### config.mk
export PLATFORM = ihp-sg13g2
export DESIGN_NAME = cache_mem_arbiter
export DESIGN_NICKNAME = d
export VERILOG_FILES = /design/src/rtl/cache_pkg.sv /design/src/rtl/arb_rr2.sv /design/src/rtl/cache_mem_arbiter.sv
export SDC_FILE = /design/constraint.sdc
export NUM_CORES = 1
export LEC_CHECK = 0
export ABC_AREA = 1
export BUFFER_PORTS_ARGS = -buffer_cell sg13g2_buf_1
export CAP_MARGIN = 40
export CELL_PAD_IN_SITES_DETAIL_PLACEMENT = 1
export CELL_PAD_IN_SITES_GLOBAL_PLACEMENT = 1
export CORE_ASPECT_RATIO = 0.9
export CORE_MARGIN = 24
export CORE_UTILIZATION = 29
export DETAILED_ROUTE_END_ITERATION = 10
export PLACE_DENSITY = 0.95
export SLEW_MARGIN = 10
export SYNTH_ARGS = -nofsm -noshare
export SYNTH_HDL_FRONTEND = slang
export SYNTH_HIERARCHICAL = 1
export SYNTH_SLANG_ARGS = --single-unit
### constraint.sdc
create_clock -name clk -period 1.7 [get_ports clk]
set_clock_uncertainty 0.15 [all_clocks]
set_input_delay 0.17 -clock clk [delete_from_list [all_inputs] [get_ports clk]]
set_output_delay 0.17 -clock clk [all_outputs]
set_load 0.02 [all_outputs]
### src/rtl/cache_pkg.sv
`default_nettype none
// ============================================================================
// Module  : cache_pkg
// Purpose : Shared types and constants for the cache/memory arbiter.
//           - arb_state_t : arbiter FSM state encoding
//           - GNT_IC/GNT_DC : requester ids used for grants and last_grant
//           - LINE_WORDS_DEFAULT : default beats per cache-line burst
//           - byte_off_w() : byte-offset width of a line (beat bits + 2)
// Revision: 1.0 - initial release
// ============================================================================
package cache_pkg;

    typedef enum logic [1:0] {
        IDLE    = 2'd0,
        IC_XFER = 2'd1,
        DC_XFER = 2'd2
    } arb_state_t;

    localparam logic GNT_IC = 1'b0;
    localparam logic GNT_DC = 1'b1;

    localparam int LINE_WORDS_DEFAULT = 4;

    // Number of low address bits that select a byte within a line
    // (word index within the line plus the 2-bit byte-in-word offset).
    function automatic int byte_off_w(input int line_words);
        return $clog2(line_words) + 2;
    endfunction

endpackage
`default_nettype wire

### src/rtl/arb_rr2.sv
`default_nettype none
// ============================================================================
// Module  : arb_rr2
// Purpose : Two-way round-robin picker between the I-cache and D-cache.
//           A lone request wins outright; when both request, the side that
//           did not win last time is chosen.
// Ports   : req_ic, req_dc  - request inputs
//           last_grant      - id of the previous burst owner (GNT_IC/GNT_DC)
//           winner          - chosen id (GNT_IC/GNT_DC), meaningful when valid
//           valid           - at least one request present
// Revision: 1.0 - initial release
// ============================================================================
module arb_rr2
    import cache_pkg::*;
(
    input  logic req_ic,
    input  logic req_dc,
    input  logic last_grant,
    output logic winner,
    output logic valid
);

    always_comb begin
        valid  = req_ic | req_dc;
        winner = GNT_IC;
        if (req_ic && req_dc) begin
            winner = (last_grant == GNT_IC) ? GNT_DC : GNT_IC;
        end else if (req_dc) begin
            winner = GNT_DC;
        end
    end

endmodule
`default_nettype wire

### src/rtl/cache_mem_arbiter.sv
`default_nettype none
// ============================================================================
// Module  : cache_mem_arbiter
// Purpose : Shares one external memory port between the I-cache refill path
//           and the D-cache refill/write-back path. A granted requester gets a
//           LINE_WORDS-beat burst issued as single-word req/ack handshakes;
//           read beats are passed straight through, and the waiting outputs
//           stall the F / M pipeline registers until the burst is done.
// Ports   : clk, rst (sync, active-high)
//           ic_req/ic_addr -> ic_rvalid/ic_rdata/ic_done/ic_waiting
//           dc_req/dc_we/dc_addr/dc_wdata -> dc_beat/dc_rvalid/dc_rdata/
//                                            dc_done/dc_waiting
//           mem_req/mem_we/mem_addr/mem_wdata <- mem_ack/mem_rdata
// Options : ARB_STATS_EN - adds saturating 32-bit counters stat_ic_bursts,
//           stat_dc_bursts, stat_conflicts and stat_mem_wait.
// Revision: 1.0 - initial release
// ============================================================================
module cache_mem_arbiter
    import cache_pkg::*;
#(
    parameter int ADDR_W     = 32,
    parameter int DATA_W     = 32,
    parameter int LINE_WORDS = LINE_WORDS_DEFAULT
) (
    input  logic                          clk,
    input  logic                          rst,
    input  logic                          ic_req,
    input  logic [ADDR_W-1:0]             ic_addr,
    output logic                          ic_rvalid,
    output logic [DATA_W-1:0]             ic_rdata,
    output logic                          ic_done,
    output logic                          ic_waiting,
    input  logic                          dc_req,
    input  logic                          dc_we,
    input  logic [ADDR_W-1:0]             dc_addr,
    input  logic [DATA_W-1:0]             dc_wdata,
    output logic [$clog2(LINE_WORDS)-1:0] dc_beat,
    output logic                          dc_rvalid,
    output logic [DATA_W-1:0]             dc_rdata,
    output logic                          dc_done,
    output logic                          dc_waiting,
    output logic                          mem_req,
    output logic                          mem_we,
    output logic [ADDR_W-1:0]             mem_addr,
    output logic [DATA_W-1:0]             mem_wdata,
    input  logic                          mem_ack,
    input  logic [DATA_W-1:0]             mem_rdata
`ifdef ARB_STATS_EN
    ,
    output logic [31:0]                   stat_ic_bursts,
    output logic [31:0]                   stat_dc_bursts,
    output logic [31:0]                   stat_conflicts,
    output logic [31:0]                   stat_mem_wait
`endif
);

    localparam int BEAT_W = $clog2(LINE_WORDS);
    localparam int BOFF_W = byte_off_w(LINE_WORDS);

    arb_state_t          r_state;
    arb_state_t          w_state_nxt;
    logic [BEAT_W-1:0]   r_beat;
    logic [ADDR_W-1:0]   r_base;
    logic                r_we;
    logic                r_last_grant;

    logic                w_win;
    logic                w_win_valid;
    logic                w_grant;
    logic                w_burst_end;
    logic                w_ic_xfer;
    logic                w_dc_xfer;
    logic                w_xfer;
    logic                w_last_beat;
    logic [ADDR_W-1:0]   w_req_addr;
    logic [ADDR_W-1:0]   w_offset;
    logic                w_unused_low_bits;

    arb_rr2 u_rr (
        .req_ic     (ic_req),
        .req_dc     (dc_req),
        .last_grant (r_last_grant),
        .winner     (w_win),
        .valid      (w_win_valid)
    );

    assign w_ic_xfer   = (r_state == IC_XFER);
    assign w_dc_xfer   = (r_state == DC_XFER);
    assign w_xfer      = w_ic_xfer | w_dc_xfer;
    // LINE_WORDS is a power of two, so the final beat is the all-ones count.
    assign w_last_beat = &r_beat;

    // The line base keeps only the bits above the in-line byte offset.
    assign w_req_addr        = (w_win == GNT_DC) ? dc_addr : ic_addr;
    assign w_unused_low_bits = ^{ic_addr[BOFF_W-1:0], dc_addr[BOFF_W-1:0]};

    // ------------------------------------------------------------------
    // FSM: state register and next-state logic
    // ------------------------------------------------------------------
    always_ff @(posedge clk) begin
        if (rst) begin
            r_state <= IDLE;
        end else begin
            r_state <= w_state_nxt;
        end
    end

    always_comb begin
        w_state_nxt = r_state;
        w_grant     = 1'b0;
        w_burst_end = 1'b0;
        case (r_state)
            IDLE: begin
                if (w_win_valid) begin
                    w_grant     = 1'b1;
                    w_state_nxt = (w_win == GNT_DC) ? DC_XFER : IC_XFER;
                end
            end
            IC_XFER, DC_XFER: begin
                if (mem_ack && w_last_beat) begin
                    w_burst_end = 1'b1;
                    w_state_nxt = IDLE;
                end
            end
            default: w_state_nxt = IDLE;
        endcase
    end

    // ------------------------------------------------------------------
    // Burst context: line base, direction, beat counter, fairness history
    // ------------------------------------------------------------------
    always_ff @(posedge clk) begin
        if (rst) begin
            r_beat       <= '0;
            r_base       <= '0;
            r_we         <= 1'b0;
            r_last_grant <= GNT_IC;
        end else begin
            if (w_grant) begin
                r_beat <= '0;
                r_we   <= (w_win == GNT_DC) & dc_we;
                r_base <= {w_req_addr[ADDR_W-1:BOFF_W], {BOFF_W{1'b0}}};
            end else if (w_xfer && mem_ack) begin
                r_beat <= r_beat + 1'b1;
            end
            if (w_burst_end) begin
                r_last_grant <= w_ic_xfer ? GNT_IC : GNT_DC;
            end
        end
    end

    // ------------------------------------------------------------------
    // Memory side
    // ------------------------------------------------------------------
    assign w_offset  = {{(ADDR_W-BOFF_W){1'b0}}, r_beat, 2'b00};
    assign mem_req   = w_xfer;
    assign mem_addr  = w_xfer ? (r_base + w_offset) : '0;
    assign mem_we    = w_dc_xfer & r_we;
    assign mem_wdata = w_dc_xfer ? dc_wdata : '0;

    // ------------------------------------------------------------------
    // Requester side
    // ------------------------------------------------------------------
    assign ic_rvalid = w_ic_xfer & mem_ack;
    assign ic_rdata  = ic_rvalid ? mem_rdata : '0;
    assign ic_done   = w_ic_xfer & mem_ack & w_last_beat;

    assign dc_beat   = w_dc_xfer ? r_beat : '0;
    assign dc_rvalid = w_dc_xfer & mem_ack & ~r_we;
    assign dc_rdata  = dc_rvalid ? mem_rdata : '0;
    assign dc_done   = w_dc_xfer & mem_ack & w_last_beat;

    // Stall from the request cycle up to (not including) the done cycle;
    // held low while in reset so every output reads 0 during reset.
    assign ic_waiting = ic_req & ~ic_done & ~rst;
    assign dc_waiting = dc_req & ~dc_done & ~rst;

`ifdef ARB_STATS_EN
    logic [31:0] r_stat_ic;
    logic [31:0] r_stat_dc;
    logic [31:0] r_stat_conf;
    logic [31:0] r_stat_wait;

    function automatic logic [31:0] sat_inc(input logic [31:0] v);
        return (v == 32'hFFFF_FFFF) ? v : (v + 32'd1);
    endfunction

    always_ff @(posedge clk) begin
        if (rst) begin
            r_stat_ic   <= '0;
            r_stat_dc   <= '0;
            r_stat_conf <= '0;
            r_stat_wait <= '0;
        end else begin
            if (ic_done) begin
                r_stat_ic <= sat_inc(r_stat_ic);
            end
            if (dc_done) begin
                r_stat_dc <= sat_inc(r_stat_dc);
            end
            if ((r_state == IDLE) && ic_req && dc_req) begin
                r_stat_conf <= sat_inc(r_stat_conf);
            end
            if (mem_req && !mem_ack) begin
                r_stat_wait <= sat_inc(r_stat_wait);
            end
        end
    end

    assign stat_ic_bursts = r_stat_ic;
    assign stat_dc_bursts = r_stat_dc;
    assign stat_conflicts = r_stat_conf;
    assign stat_mem_wait  = r_stat_wait;
`endif

endmodule
`default_nettype wire
==> reports/qor.csv, run 1 <==
stage;metric;value;unit
synth;synth.distinct_cells;20;
critical_path;crit_top_cell;buf_1;
cts;insertion_delay;0.23;ns
critical_path;worstPathMaxFanout;8;
critical_path;slowest_stage;dfrbpq_1;
route;wl_metal4;131;µm
finish;multi_input_area;2469;µm²
timing;setup_tns;0;ns
critical_path;crit_buf_inv;5;
floorplan;dieArea;31630;µm²
cts;cts_tree;built;
finish;nets;911;
route;drt_iter0_drc;174;
route;vias;3520;
synth;synth_xor_area_frac;0;
cts;post-cts-setup-buffers;0;
place;dp.cells;764;
critical_path;end_kind;output port;
place;port_buffers;261;
grt;track_usage;0.08267;
place;gp_congestion;0.6515;
route;detail_route.wl_per_cell;25.75;µm
critical_path;startpoint_type;register;
route;via_per_inst;4.507;
timing;tightest_slew;0.1928;ns
power;vdd_drop_max;5.151;mV
status;status;finished clean;
grt;grt_pass1_wl;28410;µm
grt;antenna_found_initial;0;
floorplan;rows;31;
floorplan;io_pins;272;
synth;syn_area_per_cell;10.88;µm²
synth;yosysTopAreaCell;dfrbpq_1;
timing;final_max_slew_viol_count;0;
cts;cts_root_buffer;buf_4;
critical_path;critical_path_class;reg -> out;
timing;rsz0062_at_grt;false;
critical_path;cpPeakStageDelay;0.20;ns
finish;layout_common_cells;buf_1 (293), nor2_1 (126), inv_1 (81);
timing;max_slew_margin;0.9231;
synth;synth_area_leaders;dfrbpq_1 (34%), nor2_1 (19%), nor2b_1 (12%), inv_1 (8.5%), nand2_1 (6.1%);
timing;whs;0.04788;ns
finish;drive_above_1_share;0.04994;
floorplan;initial_utilization;0.3048;
synth;synth_compound_area_frac;0.06610;
floorplan;taps;0;
timing;finalHoldViolations;0;
grt;grt_pass1_vias;3705;
cts;ctsLongestPathBuffers;2;
flow_run;max_cap_viol_count;0;
grt;grt_max_degree;9;
route;postRouteAntennaNets;0;
route;drt_wl_total;20110;µm
cts;cts.clk_slew.worst_paths;0.04;ns
synth;syn_area;4886;µm²
timing;fmax;0.6373;GHz
synth;synth_simple_gate_area_frac;0.4371;
timing;drv_fanout;0;
critical_path;cp_cell_sequence;inv_1 -> nand2_2 -> nor2_2 -> inv_2 -> buf_2 -> buf_1 -> nor2_1 -> buf_1;
critical_path;worst_ep_arrival_time;1.25;ns
timing;final.min_clock_period;1.569;ns
cts;clkSinkCount;34;
route;metal3_length;8101;µm
critical_path;crit_family;buffers and inverters;
cts;cts_inserted_buffers;9;
finish;area_growth;50.84;%
power;leakage;469.3;nW
cts;h-tree-depth;3;
finish;fillers;1377;
route;wl_metal2;11880;µm
synth;syn_inst;449;
synth;synth.top_cell.area_share;0.3409;
floorplan;dieHeight;171.1;µm
synth;synth_mux_area_frac;0;
critical_path;crit_required;1.38;ns
route;first_pass_iters;4;
place;dpl.hpwl;18360;µm
floorplan;fp.dieW;184.8;µm
route;drc;0;
floorplan;core;16030;µm²
finish;seqCellArea;1666;µm²
synth;ys_ff_latch;34;
finish;layout.cells.non_filler;781;
timing;setup_viol;0;
timing;finalCritPeriodShare;0.9230;
synth;synth_comb_area_leader;simple AND/OR/NAND/NOR gates;
finish;final_common_cell;buf_1;
min_path;worstHoldPathType;in -> reg;
power;p_per_area;309.2;nW/µm²
synth;yosys_warnings;4;
grt;grt-ovfl-total;0;
synth;ys_seq_area_frac;0.3409;
finish;diodes;0;
metrics by stage:
step / power, mW / area (µm²) / utilization / worst slack, ns
2_1_floorplan: 1.628 / 5133 / - / 0.4983
3_3_place_gp: 1.866 / 7136 / 0.4452 / 0.3112
3_5_place_dp: 1.887 / 7136 / 0.4452 / 0.2753
4_1_cts: 2.298 / 7332 / 0.4574 / 0.008194
5_1_grt: 2.417 / 7370 / 0.4598 / 0.01055
6_report: 2.279 / 7370 / 0.4598 / 0.1310
power by group:
part | internal [mW] | switching, mW | total [mW]
clock | 0.204 | 0.197 | 0.401
sequential | 1.19 | 0.0277 | 1.22
combinational | 0.260 | 0.396 | 0.656
total | 1.66 | 0.621 | 2.28
flip-flops by register name (all words and copies together) (netlist names):
register      cells
r_state           2
r_last_grant      1
r_we              1
r_base           28
r_beat            2
Yosys cell counts:
library cell and n:
nand3_1 1, buf_1 17, inv_1 76, nor2b_1 62
a21oi_2 1, nand2_1 41, nand2b_1 2, tielo 1
buf_4 9, nor3_2 2, inv_2 2, buf_2 6
nand4_1 2, nor2_1 127, dfrbpq_1 34, nor3_1 30
o21ai_1 28, a21oi_1 6, inv_4 1, tiehi 1
final timing paths:
path                startpoint            to  cells after the start  slack (ns)
setup / recovery    r_state[1]  ic_rdata[25]                      8        0.13
hold / removal     ic_addr[27]    r_base[27]                      5        0.05
hold reg to reg      r_beat[0]     r_beat[0]                      2        0.15
setup reg to reg  r_last_grant    r_base[21]                      7        0.45
per-layer routing:
| metal | part of all wire | up-vias | global-route usage |
|---|---|---|---|
| Metal1 | - | 1974 | - |
| Metal2 | 0.59 | 1524 | 0.2225 |
| Metal3 | 0.40 | 22 | 0.1201 |
| Metal4 | 0.0065 | 0 | 0 |
| Metal5 | 0 | - | 0 |
tightest hold or removal path: cells and delay by family:
family / cells / cell delay [ns]
AOI/OAI and AO/OA: 1 / 0.05
and+or+nand+nor: 2 / 0.09
buffers and inverters: 2 / 0.08
layout make-up:
type / instances / area share
clock inverters: 6 / 0.004431
repair buffers: 315 / 0.3210
flip-flops and latches: 34 / 0.2260
clock buffers: 9 / 0.01773
tie cells: 36 / 0.03545
inverters: 79 / 0.06032
multi-input cells: 302 / 0.3351
cells by family (layout without fill, tap and decap cells):
| logic type | after synthesis | after routing |
|---|---|---|
| AND/OR/NAND/NOR | 267 | 267 |
| buffers and inverters | 111 | 409 |
| AO/OA/AOI/OAI | 35 | 35 |
| flip-flops | 34 | 34 |
| other | 2 | 36 |
repair_timing:
action	CTS	global route
hold buffers	2	0
hold endpoints to repair	2	0
endpoints found under the setup margin	0	54
resized for setup	0	17
(Power assumes the default switching activity.)
==> run 2, diff against run 1 <==
Settings changed: ABC_AREA 1 to default, CORE_UTILIZATION 29 to 30.
==> reports/qor.csv, run 2 <==
stage;metric;value;unit;change
timing;tightest_slew;0.2537;ns;was 0.1928 ns
critical_path;crit_family;simple AND/OR/NAND/NOR gates;;was buffers and inverters
finish;nets;821;;was 911
synth;synth_simple_gate_area_frac;0.3928;;was 0.4371
critical_path;crit_top_cell;buf_1;;unchanged
route;detail_route.wl_per_cell;30.96;µm;was 25.75 µm
cts;cts_inserted_buffers;9;;unchanged
timing;finalCritPeriodShare;0.9389;;was 0.9230
synth;synth.top_cell.area_share;0.3360;;was 0.3409
synth;synth-main-ff-cell;dfrbpq_1;;unchanged
critical_path;startpoint_type;register;;unchanged
finish;largest_registers;r_base (28), r_beat (2), r_state (2);;unchanged
timing;setup_tns;0;ns;unchanged
synth;synth.distinct_cells;30;;was 20
floorplan;rows;31;;unchanged
synth;yosysTopAreaCell;dfrbpq_1;;unchanged
timing;fmax;0.6265;GHz;was 0.6373 GHz
timing;final_max_slew_viol_count;0;;unchanged
grt;grt_pass1_vias;3722;;was 3705
min_path;worstHoldPathType;in -> reg;;unchanged
power;power.total;2.335;mW;was 2.279 mW
finish;drive_above_1_share;0.04342;;was 0.04994
cts;insertion_delay;0.22;ns;was 0.23 ns
critical_path;worst_ep_arrival_time;1.28;ns;was 1.25 ns
finish;final_area;7372;µm²;was 7370 µm²
finish;diodes;0;;unchanged
route;drt_wl_total;21390;µm;was 20110 µm
critical_path;slowest_stage;dfrbpq_1;;unchanged
cts;ctsLongestPathBuffers;2;;unchanged
place;dpl.hpwl;19290;µm;was 18360 µm
critical_path;worstPathMaxFanout;8;;unchanged
floorplan;core;15860;µm²;was 16030 µm²
floorplan;io_pins;272;;unchanged
grt;grt-ovfl-total;0;;unchanged
route;drc;0;;unchanged
grt;antenna_found_initial;0;;unchanged
synth;synth_common_cells;and2_1 (129), nor3_1 (62), a21oi_1 (34), dfrbpq_1 (34);;was nor2_1 (127), inv_1 (76), nor2b_1 (62)
flow_run;max_cap_viol_count;0;;unchanged
floorplan;fp.dieW;183.5;µm;was 184.8 µm
min_path;worstHoldPathCells;3;;was 5
timing;final.min_clock_period;1.596;ns;was 1.569 ns
synth;synth_area_leaders;dfrbpq_1 (34%), and2_1 (24%), nor3_1 (11%), mux2_1 (11%), a21oi_1 (6.2%);;was dfrbpq_1 (34%), nor2_1 (19%), nor2b_1 (12%), inv_1 (8.5%), nand2_1 (6.1%)
grt;grt_pass1_wl;30390;µm;was 28410 µm
synth;syn_area_per_cell;13.69;µm²;was 10.88 µm²
power;leakage;482.2;nW;was 469.3 nW
synth;synth_xor_area_frac;0.002928;;was 0
floorplan;taps;0;;unchanged
finish;area_growth;48.72;%;was 50.84%
synth;syn_area;4957;µm²;was 4886 µm²
timing;drv_fanout;0;;unchanged
critical_path;crit_required;1.38;ns;about the same
cts;h-tree-depth;3;;unchanged
place;port_buffers;261;;unchanged
synth;synth_mux_area_frac;0.1062;;was 0
critical_path;end_kind;output port;;unchanged
cts;cts_tree;built;;unchanged
power;vdd_drop_max;3.788;mV;was 5.151 mV
critical_path;worst-r2r-cell-count;6;;was 7
floorplan;dieHeight;169.9;µm;was 171.1 µm
critical_path;cpPeakStageDelay;0.22;ns;was 0.20 ns
synth;synth_compound_area_frac;0.07283;;was 0.06610
critical_path;crit_buf_inv;2;;was 5
route;vias;3534;;was 3520
finish;final_common_cell;buf_1;;unchanged
timing;timing.final.ws_setup;0.1039;ns;was 0.1310 ns
grt;track_usage;0.08932;;was 0.08267
finish;largest_reg_flops;28;;unchanged
floorplan;initial_utilization;0.3125;;was 0.3048
finish;top_register;r_base;;unchanged
power;p_per_area;316.8;nW/µm²;was 309.2 nW/µm²
route;first_pass_iters;4;;unchanged
route;via_per_inst;5.114;;was 4.507
cts;cts_root_buffer;buf_4;;unchanged
place;postPlaceCellArea;7169;µm²;was 7136 µm²
finish;fillers;1284;;was 1377
route;drt_iter0_drc;219;;was 174
synth;yosys_warnings;4;;unchanged
timing;rsz0062_at_grt;false;;unchanged
timing;finalHoldViolations;0;;unchanged
finish;layout_common_cells;buf_1 (304), and2_1 (129), nor3_1 (62);;was buf_1 (293), nor2_1 (126), inv_1 (81)
place;gp_congestion;0.6428;;was 0.6515
critical_path;cp_num_cells;5;;was 8
place;dp_slack;0.2483;ns;was 0.2753 ns
critical_path;critical_path_class;reg -> out;;unchanged
synth;syn_inst;362;;was 449
route;postRouteAntennaNets;0;;unchanged
cts;cts.clk_slew.worst_paths;0.04;ns;about the same
floorplan;dieArea;31180;µm²;was 31630 µm²
cts;clkSinkCount;34;;unchanged
timing;max_slew_margin;0.8988;;was 0.9231
status;status;finished clean;;unchanged
grt;grt_max_degree;9;;unchanged
synth;yosysMostFrequentCell;and2_1;;was nor2_1
synth;synth_comb_area_leader;simple AND/OR/NAND/NOR gates;;unchanged
timing;setup_viol;0;;unchanged
critical_path;cp_cell_sequence;nand2b_2 -> nor3_2 -> buf_1 -> and2_1 -> buf_1;;was inv_1 -> nand2_2 -> nor2_2 -> inv_2 -> buf_2 -> buf_1 -> nor2_1 -> buf_1
synth;ys_seq_area_frac;0.3360;;was 0.3409
synth;ys_ff_latch;34;;unchanged
-- run 2: cell count changes in the layout (fill, tap and decap cells not counted), sizes merged, moves of 2 or more --
cell,before,now
or2,0,3
a21oi,7,34
nand2,41,3
a22oi,0,2
inv,85,12
o21ai,28,2
buf,322,327
nor3,32,63
nor2,127,4
nor2b,62,3
and2,0,129
mux2,0,29
-- run 2: metrics by stage --
step	hold slack, ns	cells	util
after CTS	0.07409	691	0.4639
after detailed placement	0.1357	674	0.4520
after global routing	0.08731	691	0.4648
final	0.07665	691	0.4648
after global placement	0.1317	674	0.4520
after floorplan	0.1191	396	-
-- run 2: path summary, 6_finish.rpt --
kind | to | startpoint | slack [ns]
min reg2reg | r_base[29] | r_base[29] | 0.15
max | dc_rdata[13] | r_state[0] | 0.10
max reg2reg | r_base[18] | r_last_grant | 0.35
min | r_beat[0] | mem_ack | 0.08
-- run 2: final cells by class --
class	count	area, µm²	share of cell area
clock buffer	9	130.6	0.01772
clock inverter	6	32.66	0.004430
inverter	6	32.66	0.004430
multi-input combinational	281	2849	0.3864
sequential	34	1667	0.2262
tie	36	261.3	0.03544
timing repair buffer	319	2399	0.3254
-- run 2: where the power goes --
| part | internal (mW) | total [mW] | switching [mW] |
|---|---|---|---|
| sequential | 1.20 | 1.23 | 0.0346 |
| clock | 0.204 | 0.410 | 0.205 |
| combinational | 0.288 | 0.695 | 0.407 |
| total | 1.69 | 2.34 | 0.646 |
-- run 2: logic make-up after synthesis --
logic type,Yosys count
compound gates,39
flops,34
xor+xnor,1
mux,29
buf+inv,45
other cells,2
simple gates,212
-- run 2: repair_timing --
item / 4_1_cts / 5_1_grt
endpoints found under the setup margin: 4 / 21
pin swaps: 1 / 1
setup buffers: 1 / 0
hold buffers: 1 / 0
resized for setup: 1 / 6
hold endpoints to repair: 1 / 0
-- run 2: metal layers --
metal / part of all wire / GRT usage / routed length, µm
Metal5: 0.00033 / 0 / 7
Metal4: 0.015 / 0.003331 / 327
Metal3: 0.42 / 0.1322 / 9014
Metal2: 0.56 / 0.2341 / 12040
-- run 2: worst min-delay path, delay by kind of cell --
kind | cells | cell delay, ns
buf+inv | 1 | 0.11
simple gates | 1 | 0.05
compound gates | 1 | 0.09
==> run 3, diff against run 2 <==
Settings changed: GPL_ROUTABILITY_DRIVEN from default to 1, PLACE_DENSITY 0.95 to 0.86.
==> reports/qor.csv, run 3 (synthesized netlist as in run 2, its figures left out) <==
stage;metric;value;unit;change
status;status;finished clean;;unchanged
cts;cts.clk_slew.worst_paths;0.04;ns;about the same
finish;nets;821;;unchanged
power;share_seq_of_total_power;0.532;;was 0.527
route;metal3_length;8855;µm;was 9014 µm
cts;clkSinkCount;34;;unchanged
route;vias;3442;;was 3534
finish;top_register;r_base;;unchanged
finish;area_growth;47.77;%;was 48.72%
floorplan;fp.dieW;183.5;µm;unchanged
critical_path;reg2reg_slack;0.30;ns;was 0.35 ns
timing;finalHoldViolations;0;;unchanged
floorplan;dieHeight;169.9;µm;unchanged
place;dpl.hpwl;18520;µm;was 19290 µm
finish;fillers;1313;;was 1284
timing;fmax;0.6466;GHz;was 0.6265 GHz
grt;track_usage;0.08509;;was 0.08932
route;first_pass_iters;5;;was 4
grt;antenna_found_initial;0;;unchanged
finish;drive_above_1_share;0.03329;;was 0.04342
critical_path;worst-r2r-cell-count;5;;was 6
power;leakage;476.4;nW;was 482.2 nW
timing;timing.final.ws_setup;0.1536;ns;was 0.1039 ns
power;netSwitchingFraction;0.2769;;was 0.2768
route;postRouteAntennaNets;0;;unchanged
critical_path;reg2reg_from;r_last_grant;;unchanged
finish;layout_common_cells;buf_1 (309), and2_1 (129), nor3_1 (62);;was buf_1 (304), and2_1 (129), nor3_1 (62)
critical_path;worst_ep_arrival_time;1.23;ns;was 1.28 ns
route;drc;0;;unchanged
cts;insertion_delay;0.22;ns;about the same
min_path;worstHoldStart;mem_ack;;unchanged
critical_path;crit_required;1.38;ns;about the same
cts;cts_inserted_buffers;9;;unchanged
cts;cts_root_buffer;buf_4;;unchanged
route;via_per_inst;4.981;;was 5.114
timing;rsz0062_at_grt;false;;unchanged
timing;final_max_slew_viol_count;0;;unchanged
finish;utilization;0.4618;;was 0.4648
timing;finalCritPeriodShare;0.9097;;was 0.9389
critical_path;critical_path_class;reg -> out;;unchanged
floorplan;io_pins;272;;unchanged
timing;setup_viol;0;;unchanged
power;comb_power_share;0.289;;was 0.298
power;netSwitchingPower;0.6397;mW;was 0.6465 mW
cts;cts_tree;built;;unchanged
place;port_buffers;261;;unchanged
power;vdd_drop_max;4.028;mV;was 3.788 mV
timing;tightest_slew;0.4283;ns;was 0.2537 ns
place;dp_slack;0.1688;ns;was 0.2483 ns
timing;setup_tns;0;ns;unchanged
critical_path;end_kind;output port;;unchanged
place;gp_congestion;0.6434;;was 0.6428
critical_path;startpoint_type;register;;unchanged
floorplan;core;15860;µm²;unchanged
power;internal-power;1.670;mW;was 1.688 mW
floorplan;initial_utilization;0.3125;;unchanged
power;p_per_area;315.4;nW/µm²;was 316.8 nW/µm²
finish;diodes;0;;unchanged
finish;final_common_cell;buf_1;;unchanged
min_path;worstHoldPathType;in -> reg;;unchanged
critical_path;worstPathMaxFanout;8;;unchanged
min_path;worstHoldPathCells;3;;unchanged
grt;grt_pass1_wl;28790;µm;was 30390 µm
cts;ctsLongestPathBuffers;2;;unchanged
route;drt_iter0_drc;159;;was 219
timing;final.min_clock_period;1.546;ns;was 1.596 ns
cts;h-tree-depth;3;;unchanged
floorplan;taps;0;;unchanged
timing;max_slew_margin;0.8292;;was 0.8988
route;detail_route.wl_per_cell;30.04;µm;was 30.96 µm
timing;drv_fanout;0;;unchanged
power;clockPowerShare;0.178;;was 0.176
critical_path;regToRegEndpoint;r_base[29];;was r_base[18]
finish;largest_reg_flops;28;;unchanged
finish;largest_registers;r_base (28), r_beat (2), r_state (2);;unchanged
grt;grt_pass1_vias;3540;;was 3722
floorplan;rows;31;;unchanged
min_path;whs_endpoint;r_beat[0];;unchanged
grt;grt_max_degree;9;;unchanged
route;drt_wl_total;20760;µm;was 21390 µm
grt;grt-ovfl-total;0;;unchanged
floorplan;dieArea;31180;µm²;unchanged
route;wl_metal4;162;µm;was 327 µm
cts;post-cts-setup-buffers;0;;was 1
route;wl_metal2;11740;µm;was 12040 µm
flow_run;max_cap_viol_count;0;;unchanged
run 3: power groups by stage:
| stage | clock (mW) | sequential (mW) | combinational [mW] |
|---|---|---|---|
| final | 0.412 | 1.23 | 0.669 |
| after global routing | 0.461 | 1.24 | 0.739 |
| after CTS | 0.427 | 1.23 | 0.672 |
| after detailed placement | 0 | 1.24 | 0.666 |
| after global placement | 0 | 1.24 | 0.643 |
| after floorplan | 0 | 1.23 | 0.426 |
run 3: cell type report:
type                            instances  area [µm²]  share of cell area
Clock buffer                            9       130.6             0.01784
Tie cell                               36       261.3             0.03567
Timing Repair Buffer                  319        2353              0.3213
Inverter                                6       32.66            0.004459
Multi-Input combinational cell        281        2849              0.3889
Clock inverter                          6       32.66            0.004459
Sequential cell                        34        1666              0.2274
run 3: worst max-delay path by stage:
| stage | from | to | slack, ns | cells after the start |
|---|---|---|---|---|
| finish | r_state[1] | mem_addr[23] | 0.15 | 5 |
| global route | r_state[0] | dc_rdata[7] | 0.01 | 6 |
| CTS | r_state[1] | mem_addr[23] | 0.06 | 5 |
| detailed placement | dc_req | r_base[23] | 0.17 | 7 |
| global placement | dc_req | r_base[23] | 0.20 | 7 |
| floorplan | r_state[0] | dc_rdata[11] | 0.48 | 5 |
run 3: metrics by stage:
step	hold slack [ns]	total power, mW	instance area [µm²]	std cells
4_1_cts	0.05790	2.331	7317	691
6_report	0.07775	2.310	7325	691
5_1_grt	0.08498	2.438	7325	691
3_5_place_dp	0.1347	1.909	7122	674
2_1_floorplan	0.1191	1.655	5204	396
3_3_place_gp	0.1302	1.882	7122	674
run 3: timing repair:
action	in CTS	in global routing
hold buffers	2	0
gates resized for setup	0	4
endpoints found under the setup margin	0	18
endpoints found under the hold margin	2	0
run 3: metal layers:
layer	vias up	share of wire	track usage
Metal3	26	0.43	0.1290
Metal1	1842	-	-
Metal2	1574	0.57	0.2205
Metal5	-	0	0
Metal4	0	0.0078	0.001738
run 3: critical path, cell delays in order, from the launching register on:
cell,delay [ns]
dfrbpq_1,0.26
xor2_1,0.15
buf_1,0.18
buf_2,0.17
and2_1,0.11
buf_1,0.14
